### config.mk
export PLATFORM = ihp-sg13g2
export DESIGN_NAME = vram_pixel_writer
export DESIGN_NICKNAME = d
export VERILOG_FILES = /design/src/rtl/vram_pixel_writer.sv
export SDC_FILE = /design/constraint.sdc
export NUM_CORES = 1
export LEC_CHECK = 0
export ABC_AREA = 0
export BUFFER_PORTS_ARGS = -buffer_cell sg13g2_buf_2
export CAP_MARGIN = 20
export CORE_MARGIN = 20
export CORE_UTILIZATION = 56
export CTS_CLUSTER_DIAMETER = 120
export DETAILED_ROUTE_END_ITERATION = 16
export GPL_ROUTABILITY_DRIVEN = 0
export GPL_TIMING_DRIVEN = 0
export MAX_ROUTING_LAYER = Metal4
export PLACE_DENSITY = 0.89
export SLEW_MARGIN = 20
export SYNTH_ARGS = -nofsm -noshare
export SYNTH_HDL_FRONTEND = slang
export SYNTH_SLANG_ARGS = --single-unit
export TNS_END_PERCENT = 20
### constraint.sdc
create_clock -name clk -period 1.6 [get_ports clk]
set_input_delay 0 -clock clk [delete_from_list [all_inputs] [get_ports clk]]
set_output_delay 0 -clock clk [all_outputs]
set_load 0.02 [all_outputs]
### src/rtl/vram_pixel_writer.sv
// Pixel write engine: turns plot/clear command pulses into frame-buffer writes,
// stalling on the VRAM write grant shared with display scan-out.
module vram_pixel_writer #(
   parameter int H_RES   = 160,
   parameter int V_RES   = 120,
   parameter int ADDR_W  = 15,
   parameter int COLOR_W = 9
) (
   input  logic               clk,
   input  logic               RST,
   input  logic [7:0]         Xin,
   input  logic [7:0]         Yin,
   input  logic [COLOR_W-1:0] RGBin,
   input  logic               plot,
   input  logic               clear,
   input  logic               vram_gnt,
   output logic               vram_we,
   output logic [ADDR_W-1:0]  vram_addr,
   output logic [COLOR_W-1:0] vram_data,
   output logic               busy,
   output logic               done,
   output logic               oob_err
);

   localparam logic [ADDR_W-1:0] LAST_ADDR = ADDR_W'(H_RES * V_RES - 1);
   localparam logic [8:0]        X_LIM     = 9'(H_RES);
   localparam logic [8:0]        Y_LIM     = 9'(V_RES);

   typedef enum logic [1:0] {IDLE, PLOT, FILL, DONE} state_t;

   state_t               state_q, state_d;
   logic [ADDR_W-1:0]    addr_q, addr_d;
   logic [COLOR_W-1:0]   data_q, data_d;
   logic                 we_q, we_d;
   logic                 busy_q, busy_d;
   logic                 done_q, done_d;
   logic                 oob_q, oob_d;

   logic [ADDR_W-1:0]    plot_addr;
   logic                 plot_oob;

   // Widened to ADDR_W before multiplying so legal coordinates cannot overflow.
   assign plot_addr = ADDR_W'(Yin) * ADDR_W'(H_RES) + ADDR_W'(Xin);
   assign plot_oob  = ({1'b0, Xin} >= X_LIM) || ({1'b0, Yin} >= Y_LIM);

   always_comb begin
      state_d = state_q;
      addr_d  = addr_q;
      data_d  = data_q;
      we_d    = 1'b0;
      busy_d  = 1'b0;
      done_d  = 1'b0;
      oob_d   = 1'b0;
      unique case (state_q)
         IDLE: begin
            if (clear) begin
               state_d = FILL;
               addr_d  = '0;
               data_d  = RGBin;
               we_d    = 1'b1;
               busy_d  = 1'b1;
            end else if (plot) begin
               if (plot_oob) begin
                  oob_d = 1'b1;
               end else begin
                  state_d = PLOT;
                  addr_d  = plot_addr;
                  data_d  = RGBin;
                  we_d    = 1'b1;
                  busy_d  = 1'b1;
               end
            end
         end
         PLOT: begin
            we_d   = 1'b1;
            busy_d = 1'b1;
            if (vram_gnt) begin
               state_d = DONE;
               we_d    = 1'b0;
               busy_d  = 1'b0;
               done_d  = 1'b1;
            end
         end
         FILL: begin
            we_d   = 1'b1;
            busy_d = 1'b1;
            // The fill counter is the write address itself; it only moves on a commit.
            if (vram_gnt) begin
               if (addr_q == LAST_ADDR) begin
                  state_d = DONE;
                  we_d    = 1'b0;
                  busy_d  = 1'b0;
                  done_d  = 1'b1;
               end else begin
                  addr_d = addr_q + ADDR_W'(1);
               end
            end
         end
         DONE: begin
            state_d = IDLE;
         end
         default: begin
            state_d = IDLE;
         end
      endcase
   end

   always_ff @(posedge clk) begin
      if (RST) begin
         state_q <= IDLE;
         addr_q  <= '0;
         data_q  <= '0;
         we_q    <= 1'b0;
         busy_q  <= 1'b0;
         done_q  <= 1'b0;
         oob_q   <= 1'b0;
      end else begin
         state_q <= state_d;
         addr_q  <= addr_d;
         data_q  <= data_d;
         we_q    <= we_d;
         busy_q  <= busy_d;
         done_q  <= done_d;
         oob_q   <= oob_d;
      end
   end

   assign vram_we   = we_q;
   assign vram_addr = addr_q;
   assign vram_data = data_q;
   assign busy      = busy_q;
   assign done      = done_q;
   assign oob_err   = oob_q;

endmodule

==> flow_metrics.tcl, run 1 <==
set metrics [dict create \
    diodes 0 \
    fin_tns_setup_ps 0 \
    fanout_violations 0 \
    ys_types 34 \
    fin_ws_ps 26.3 \
    first_global_vias 2570 \
    initialDrtViolationCount 269 \
    critPathMaxFanout 8 \
    synth-main-ff-cell "dfrbpq_1" \
    antenna_found_initial 0 \
    ant_nets 0 \
    cts_max_path_buffers 2 \
    dr.pass1.iters 4 \
    synthTopCellsByArea "dfrbpq_1 (33%), a21oi_1 (7.1%), nand2_1 (6.9%)" \
    hold_path_class "primary input to flop" \
    area_delta_synth_final_pct 29.8 \
    synth_top_area_frac 0.329 \
    period_needed_ps 1570 \
    fp.dieH_um 128 \
    grt_max_degree 9 \
    reg2reg_slack_ps 30 \
    hold_viol_final 0 \
    place_ws_ps -58.5 \
    vias 2769 \
    cp.arrival_ps 1670 \
    worst-setup-path-type "flop to flop" \
    n_tap_cell 0 \
    fp-row-count 22 \
    synth_seq_cells 29 \
    cp-start-kind "flop" \
    n_fill_cell 329 \
    tightest_slew_ps 299 \
    clk_latency_ps 220 \
    drive_above_1_share 0.197 \
    io-pin-count 58 \
    numCtsBuffers 9 \
    max_freq_mhz 635 \
    overflow 0 \
    cp-end-kind "flop" \
    die_area_um2 16300 \
    synth_largest_area_cell "dfrbpq_1" \
    fin_skew_ps 3.92 \
    initial_utilization 0.594 \
    io_buffers 55 \
    fp.coreArea_um2 7260 \
    p_leak_uw 0.140 \
    hpwlAfterDp_um 7920 \
    slew_headroom 0.881 \
    hold_slack_ps 20.6 \
    cts_tree "done" \
    grt_first_pass_wirelength_um 16200 \
    clkSinkCount 29 \
    die_w_um 128 \
    syn-cell-area_um2 4310 \
    wl_per_cell_um 22.9 \
    power_density_nw_per_um2 379 \
    drc 0 \
    grtUsageTotal 0.123 \
    yosysWarnings 1 \
    cts_max_level 3 \
    wirelength_um 10600 \
    status "finished clean" \
    synthCells 329 \
    ys_seq_area_frac 0.329 \
    via_per_inst 5.99 \
    cp.required_ps 1700 \
    num-nets-final 491 \
    clk_pin_slew_ps 40 \
    cts-root-buf "buf_4" \
    slew_viol_final 0 \
    synth_area_per_cell_um2 13.1 \
    drv_cap 0 \
    setup_viol 0 \
    ir_worst_vdd_v 0.00494 \
    period_share 0.984 \
]
[layout by cell type (no fill, tap or decap), types with 2 or more instances in the layout]
cell type / count
nor4_1: 2
nand2b_1: 12
nand3b_1: 3
dlygate4sd3_1: 12
nor2_1: 26
xnor2_1: 8
a221oi_1: 6
buf_4: 13
nor2b_1: 10
nand4_1: 11
buf_8: 2
or2_1: 2
nor2_2: 2
tiehi: 29
nand3_1: 16
a21oi_2: 2
a21oi_1: 34
or4_1: 2
a21o_1: 4
inv_1: 14
and3_1: 3
dfrbpq_1: 29
nor3_1: 12
buf_1: 30
xor2_1: 13
and2_1: 10
buf_2: 65
o21ai_1: 30
nand2_1: 41
a22oi_1: 9
[critical path, cell delays in order (launching register included)]
cell	delay (ps)
dfrbpq_1	170
buf_4	70
buf_2	120
nor3_1	280
a22oi_1	210
buf_1	120
nand2_2	50
buf_1	100
buf_1	120
o21ai_1	80
a21o_1	110
o21ai_1	30
[synthesized netlist by cell type (8+ instances only)]
cell type,n
nor3_1,13
buf_1,10
nor2_1,28
dfrbpq_1,29
xnor2_1,8
xor2_1,13
nand3_1,16
inv_1,11
o21ai_1,30
nor2b_1,11
nand2_1,41
a22oi_1,9
and2_1,10
nand4_1,11
nand2b_1,13
a21oi_1,34
[per-layer routing]
metal	share of wire	routed length (um)	GRT usage	up-vias
Metal1	-	-	-	1411
Metal2	0.52	5520	0.244	1208
Metal3	0.39	4110	0.122	150
Metal4	0.090	947	0.00381	0
Metal5	0	0	-	-
[cells by family after synthesis]
logic type | count (synthesis) | synth area share
simple gates | 159 | 0.321
compound gates | 85 | 0.196
buf+inv | 33 | 0.0770
flops | 29 | 0.329
xor+xnor | 21 | 0.0707
mux | 1 | 0.00421
other cells | 1 | 0.00168
[worst paths after layout]
check | cells past startpoint | to | start
worst max-delay path | 11 | vram_addr[12]$_SDFFE_PP0P_ | state_q[0]$_SDFFE_PP0P_
worst min-delay path | 3 | vram_addr[2]$_SDFFE_PP0P_ | RST
worst max register to register | 11 | vram_addr[12]$_SDFFE_PP0P_ | state_q[0]$_SDFFE_PP0P_
worst min register to register | 2 | vram_data[2]$_SDFFE_PP0P_ | vram_data[2]$_SDFFE_PP0P_
[where the power goes]
| group | switching, uW | internal (uW) | total [uW] |
|---|---|---|---|
| clock network | 184 | 211 | 394 |
| registers | 37.6 | 1080 | 1120 |
| logic | 355 | 256 | 612 |
| total | 576 | 1540 | 2120 |
[flip-flops by register name, indices dropped and copies added, names as in the netlist]
register	flops
oob_err	1
vram_addr	15
done	1
vram_data	9
state_q	2
busy	1
[stage by stage]
step | instances | power (uW) | utilization | cell area [um2]
floorplan | 357 | 1480 | - | 4520
global placement | 412 | 1640 | 0.691 | 5020
detailed placement | 433 | 1680 | 0.712 | 5170
CTS | 460 | 2090 | 0.764 | 5550
global route | 462 | 2220 | 0.771 | 5600
finish | 462 | 2120 | 0.771 | 5600
[layout make-up]
cell class,instances,area (um2),share of cell area
tie cells,29,210,0.0376
plain buffers,21,254,0.0454
clock inverters,3,16.3,0.00292
repair buffers,93,900,0.161
inverters,12,78.0,0.0139
flip-flops and latches,29,1420,0.254
multi-input cells,266,2590,0.462
clock buffers,9,131,0.0233
[repair_timing]
action	CTS	global route
setup endpoints to repair	9	16
pin swaps	1	3
hold buffers	12	0
setup buffers	3	2
resized for setup	2	10
hold endpoints to repair	12	0
No activity file was read; power rests on OpenSTA's default activity.
==> run 2: changes to the inputs <==
- ABC_AREA: 0 -> 1
- CORE_UTILIZATION: 56 -> 55
==> flow_metrics.tcl, run 2 <==
set metrics [dict create \
    numCtsBuffers 9 \
    fp.dieH_um 122 \
    synth_largest_area_cell "dfrbpq_1" \
    cp.required_ps 1710 \
    period_needed_ps 1720 \
    cts_tree "done" \
    drive_above_1_share 0.196 \
    setup_viol 15 \
    fp.coreArea_um2 6520 \
    yosysMostFrequentCell "inv_1" \
    synth_area_per_cell_um2 12.5 \
    rr_endpoint "vram_addr[14]$_SDFFE_PP0P_" \
    clkSinkCount 29 \
    io_buffers 57 \
    clk_pin_slew_ps 40 \
    reg2reg_slack_ps -120 \
    ys_types 28 \
    hold_viol_final 0 \
    fin_ws_ps -121 \
    num-nets-final 478 \
    instances_no_fill 453 \
    ant_nets 0 \
    dp.cells 392 \
    slew_headroom 0.910 \
    die_area_um2 15000 \
    place_ws_ps -385 \
    syn-cell-area_um2 3730 \
    fin_skew_ps 9.45 \
    reg2reg_depth 12 \
    overflow 0 \
    cp-start-kind "flop" \
    io-pin-count 58 \
    hold_path_class "primary input to flop" \
    crit_path_end "vram_addr[14]$_SDFFE_PP0P_" \
    first_global_vias 2368 \
    final_cell_mix "buf_2 (63), inv_1 (53), buf_1 (46)" \
    grt_first_pass_wirelength_um 14600 \
    wl_per_cell_um 22.7 \
    rsz0062_at_grt "yes" \
    cts-root-buf "buf_4" \
    initial_utilization 0.573 \
    slowest_delay_ps 210 \
    dr.pass1.iters 4 \
    die_w_um 122 \
    ir_worst_vdd_v 0.00670 \
    synth-main-ff-cell "dfrbpq_1" \
    wirelength_um 10300 \
    violations "negative setup slack" \
    n_tap_cell 0 \
    fin_tns_setup_ps -901 \
    n_fill_cell 254 \
    fp-row-count 21 \
    initialDrtViolationCount 187 \
    synth_top_area_frac 0.381 \
    slew_viol_final 0 \
    power_density_nw_per_um2 632 \
    worst-setup-path-type "flop to flop" \
    synth_common_cells "inv_1 (50), nand2_1 (46), a21oi_1 (41)" \
    cts_max_path_buffers 2 \
    drv_cap 0 \
    ys_seq_area_frac 0.381 \
    status "finished with violations" \
    grtUsageTotal 0.123 \
    synthCells 298 \
    cp-end-kind "flop" \
    vias 2613 \
    r2r_start "vram_addr[0]$_SDFFE_PP0P_" \
    cp.arrival_ps 1830 \
    antenna_found_initial 0 \
    critPathMaxFanout 4 \
    p_leak_uw 0.123 \
    diodes 0 \
    register_area_um2 1430 \
    wl_metal3_um 3780 \
    tightest_slew_ps 225 \
    drc 0 \
    hpwlAfterDp_um 6570 \
    cts_max_level 3 \
    final_common_cell "buf_2" \
    cpMaxStageDelayCell "dfrbpq_2" \
    wl_metal2_um 5220 \
    synth_seq_cells 29 \
    dr_wl_metal4_um 1310 \
    cpMostUsedCell "nand3_1" \
    crit_chain "nand3_1 > buf_2 > nor2_2 > nand3_1 > nor3_2 > buf_2 > nand3_1 > nor3_2 > nand3_1 > xnor2_1 > a21oi_2 > a21oi_2" \
    startpoint "vram_addr[0]$_SDFFE_PP0P_" \
    area_delta_synth_final_pct 39.6 \
    via_per_inst 5.77 \
    period_share 1.08 \
    multi_input_area_um2 1980 \
    clk_latency_ps 230 \
    max_freq_mhz 581 \
    fanout_violations 0 \
    totalPowerFinal_uw 3300 \
    grt_max_degree 9 \
    largest_reg_flops 15 \
    yosysWarnings 1 \
    fin_util 0.800 \
    synthTopCellsByArea "dfrbpq_1 (38%), a21oi_1 (10%), nand2_1 (8.9%)" \
]
-- run 2: stage by stage --
stage | hold WS (ps) | cell area (um2)
6_report | 8.89 | 5210
5_1_grt | 4.03 | 5210
4_1_cts | 4.44 | 5050
3_5_place_dp | 161 | 4530
3_3_place_gp | 160 | 4460
2_1_floorplan | 55.8 | 3940
-- run 2: per-layer routing --
layer | GRT usage | share of wire | vias to the layer above
Metal2 | 0.244 | 0.51 | 1146
Metal5 | - | 0 | -
Metal1 | - | - | 1267
Metal3 | 0.116 | 0.37 | 200
Metal4 | 0.0101 | 0.13 | 0
-- run 2: power by group --
group / internal, uW / switching [uW]
combinational: 588 / 839
sequential: 1300 / 130
clock: 239 / 205
total: 2120 / 1170
-- run 2: worst min path at each step --
stage / startpoint / endpoint / slack (ps) / depth (start not counted)
after floorplan: RST / busy$_SDFF_PP0_ / 60 / 1
after global placement: RST / busy$_SDFF_PP0_ / 160 / 2
after detailed placement: RST / busy$_SDFF_PP0_ / 160 / 2
after CTS: RGBin[0] / vram_data[0]$_SDFFE_PP0P_ / 4 / 3
after global routing: Xin[4] / vram_addr[4]$_SDFFE_PP0P_ / 4 / 3
final: Xin[4] / vram_addr[4]$_SDFFE_PP0P_ / 9 / 3
-- run 2: area by class of cell --
| class | instances | share of cell area |
|---|---|---|
| plain buffers | 8 | 0.0150 |
| clock buffers | 13 | 0.0306 |
| clock inverters | 3 | 0.00313 |
| inverters | 51 | 0.0543 |
| multi-input cells | 209 | 0.379 |
| flip-flops and latches | 29 | 0.274 |
| tie cells | 29 | 0.0404 |
| repair buffers | 111 | 0.204 |
-- run 2: cells by family (layout without fill, tap and decap cells) --
kind of cell | Yosys count | count (layout) | share of synthesized area
other | 1 | 29 | 0.00194
and+or+nand+nor | 105 | 105 | 0.229
xor gates and xnor gates | 20 | 20 | 0.0778
AOI/OAI and AO/OA | 84 | 84 | 0.218
buffers and inverters | 59 | 186 | 0.0933
DFF | 29 | 29 | 0.381
-- run 2: repair_timing --
| item | CTS | global route |
|---|---|---|
| endpoints found under the setup margin | 15 | 15 |
| setup buffers | 22 | 13 |
| pin swaps | 7 | 12 |
| gates cloned | 0 | 0 |
| hold buffers | 10 | 1 |
| resized for setup | 8 | 7 |
| hold endpoints to repair | 12 | 1 |
-- run 2: worst max-delay path, delay by kind of cell, from the launching register on --
kind	cells	cell delay [ps]
XOR/XNOR	1	160
AO/OA/AOI/OAI	2	140
buffers and inverters	2	230
flip-flops	1	210
AND/OR/NAND/NOR	7	860
==> run 3: changes to the inputs <==
- CORE_UTILIZATION: 55 -> 59
- PLACE_DENSITY: 0.89 -> 0.94
- clock period: 1.6 -> 1.99 ns (I/O delays scaled with it)
==> flow_metrics.tcl, run 3 (synthesized netlist as in run 2, its figures left out) <==
set metrics [dict create \
    status "finished clean" \
    drc 0 \
    cts-root-buf "buf_4" \
    via_per_inst 5.74 \
    n_fill_cell 245 \
    period_needed_ps 1900 \
    place_ws_ps -30.2 \
    fp-row-count 20 \
    num-nets-final 448 \
    hold_path_class "primary input to flop" \
    initialDrtViolationCount 141 \
    fin_ws_ps 90.9 \
    cp-end-kind "flop" \
    instances_no_fill 419 \
    period_share 0.954 \
    fin_skew_ps 8.41 \
    dp.cells 392 \
    overflow 0 \
    cp.required_ps 2090 \
    grt_first_pass_wirelength_um 13800 \
    p_leak_uw 0.101 \
    wl_per_cell_um 22.0 \
    die_w_um 120 \
    first_global_vias 2156 \
    dpl-instance-area_um2 4520 \
    register_area_um2 1420 \
    largest_reg_flops 15 \
    p_sw_uw 870 \
    ir_worst_vdd_v 0.00661 \
    multi_input_area_um2 1960 \
    initial_utilization 0.624 \
    fin_area_um2 4890 \
    cts_max_path_buffers 2 \
    io-pin-count 58 \
    clkSinkCount 29 \
    cp.arrival_ps 2000 \
    worst-setup-path-type "flop to flop" \
    pwr-share-clk 0.132 \
    dr.pass1.iters 5 \
    ant_nets 0 \
    setup_viol 0 \
    clk_pin_slew_ps 40 \
    p_seq_frac 0.468 \
    tightest_slew_ps 220 \
    final_cell_mix "buf_2 (60), inv_1 (53), nand2_1 (46)" \
    diodes 0 \
    fanout_violations 0 \
    cts_max_level 3 \
    cp-start-kind "flop" \
    hold_viol_final 0 \
    numCtsBuffers 9 \
    critPathMaxFanout 5 \
    antenna_found_initial 0 \
    grt_max_degree 9 \
    clk_latency_ps 220 \
    totalPowerFinal_uw 2440 \
    grtUsageTotal 0.124 \
    slew_viol_final 0 \
    fp.coreArea_um2 5990 \
    power_density_nw_per_um2 499 \
    die_area_um2 14300 \
    fp.dieH_um 120 \
    swShare 0.356 \
    intPower_uw 1570 \
    final_common_cell "buf_2" \
    hpwlAfterDp_um 6630 \
    drv_cap 0 \
    wirelength_um 9230 \
    fin_util 0.817 \
    slew_headroom 0.912 \
    n_tap_cell 0 \
    io_buffers 57 \
    vias 2403 \
    drive_above_1_share 0.189 \
    max_freq_mhz 527 \
    area_delta_synth_final_pct 31.0 \
    combPwrFrac 0.400 \
    cts_tree "done" \
]
run 3: critical path: stages (launching register included):
cell	delay (ps)
dfrbpq_1	230
nand3_1	110
buf_4	110
nor2_2	90
nand3_1	100
buf_4	110
nor3_2	120
buf_1	140
nand3_1	180
nor3_2	170
nand3_1	150
xnor2_1	140
a21oi_2	70
a21oi_2	60
run 3: per-layer routing:
layer | up-vias | global-route usage | share of wire | routed length, um
Metal5 | - | - | 0 | 0
Metal4 | 0 | 0 | 0.088 | 816
Metal3 | 139 | 0.115 | 0.38 | 3500
Metal2 | 1061 | 0.260 | 0.53 | 4920
Metal1 | 1203 | - | - | -
run 3: power by group through the flow:
stage               registers, uW  logic (uW)  clock network, uW
floorplan                    1210         522                  0
global placement             1140         870                  0
detailed placement           1140         929                  0
CTS                          1130         949                320
global route                 1150        1060                353
finish                       1140         977                323
run 3: worst paths after layout:
kind | startpoint | to | slack [ps] | cells past startpoint
max | vram_addr[1]$_SDFFE_PP0P_ | vram_addr[14]$_SDFFE_PP0P_ | 90 | 13
min | Xin[4] | vram_addr[4]$_SDFFE_PP0P_ | 10 | 3
max reg2reg | vram_addr[1]$_SDFFE_PP0P_ | vram_addr[14]$_SDFFE_PP0P_ | 90 | 13
min reg2reg | vram_data[3]$_SDFFE_PP0P_ | vram_data[3]$_SDFFE_PP0P_ | 300 | 2
run 3: area by class of cell:
class | count | area share
Clock inverter | 3 | 0.00334
Clock buffer | 9 | 0.0267
Multi-Input combinational cell | 209 | 0.400
Tie cell | 29 | 0.0430
Buffer | 8 | 0.0141
Timing Repair Buffer | 81 | 0.165
Sequential cell | 29 | 0.290
Inverter | 51 | 0.0571
run 3: what timing repair did:
item | CTS | global route
hold buffers | 9 | 2
setup buffers | 1 | 3
resized for setup | 0 | 1
pin swaps | 3 | 3
endpoints found under the setup margin | 8 | 12
hold endpoints to repair | 11 | 2
run 3: metrics by stage:
step / hold slack [ps] / TNS (ps)
global route: 10.8 / -7.71
floorplan: 55.8 / 0
CTS: 0.899 / 0
finish: 13.9 / 0
global placement: 160 / 0
detailed placement: 165 / -89.8
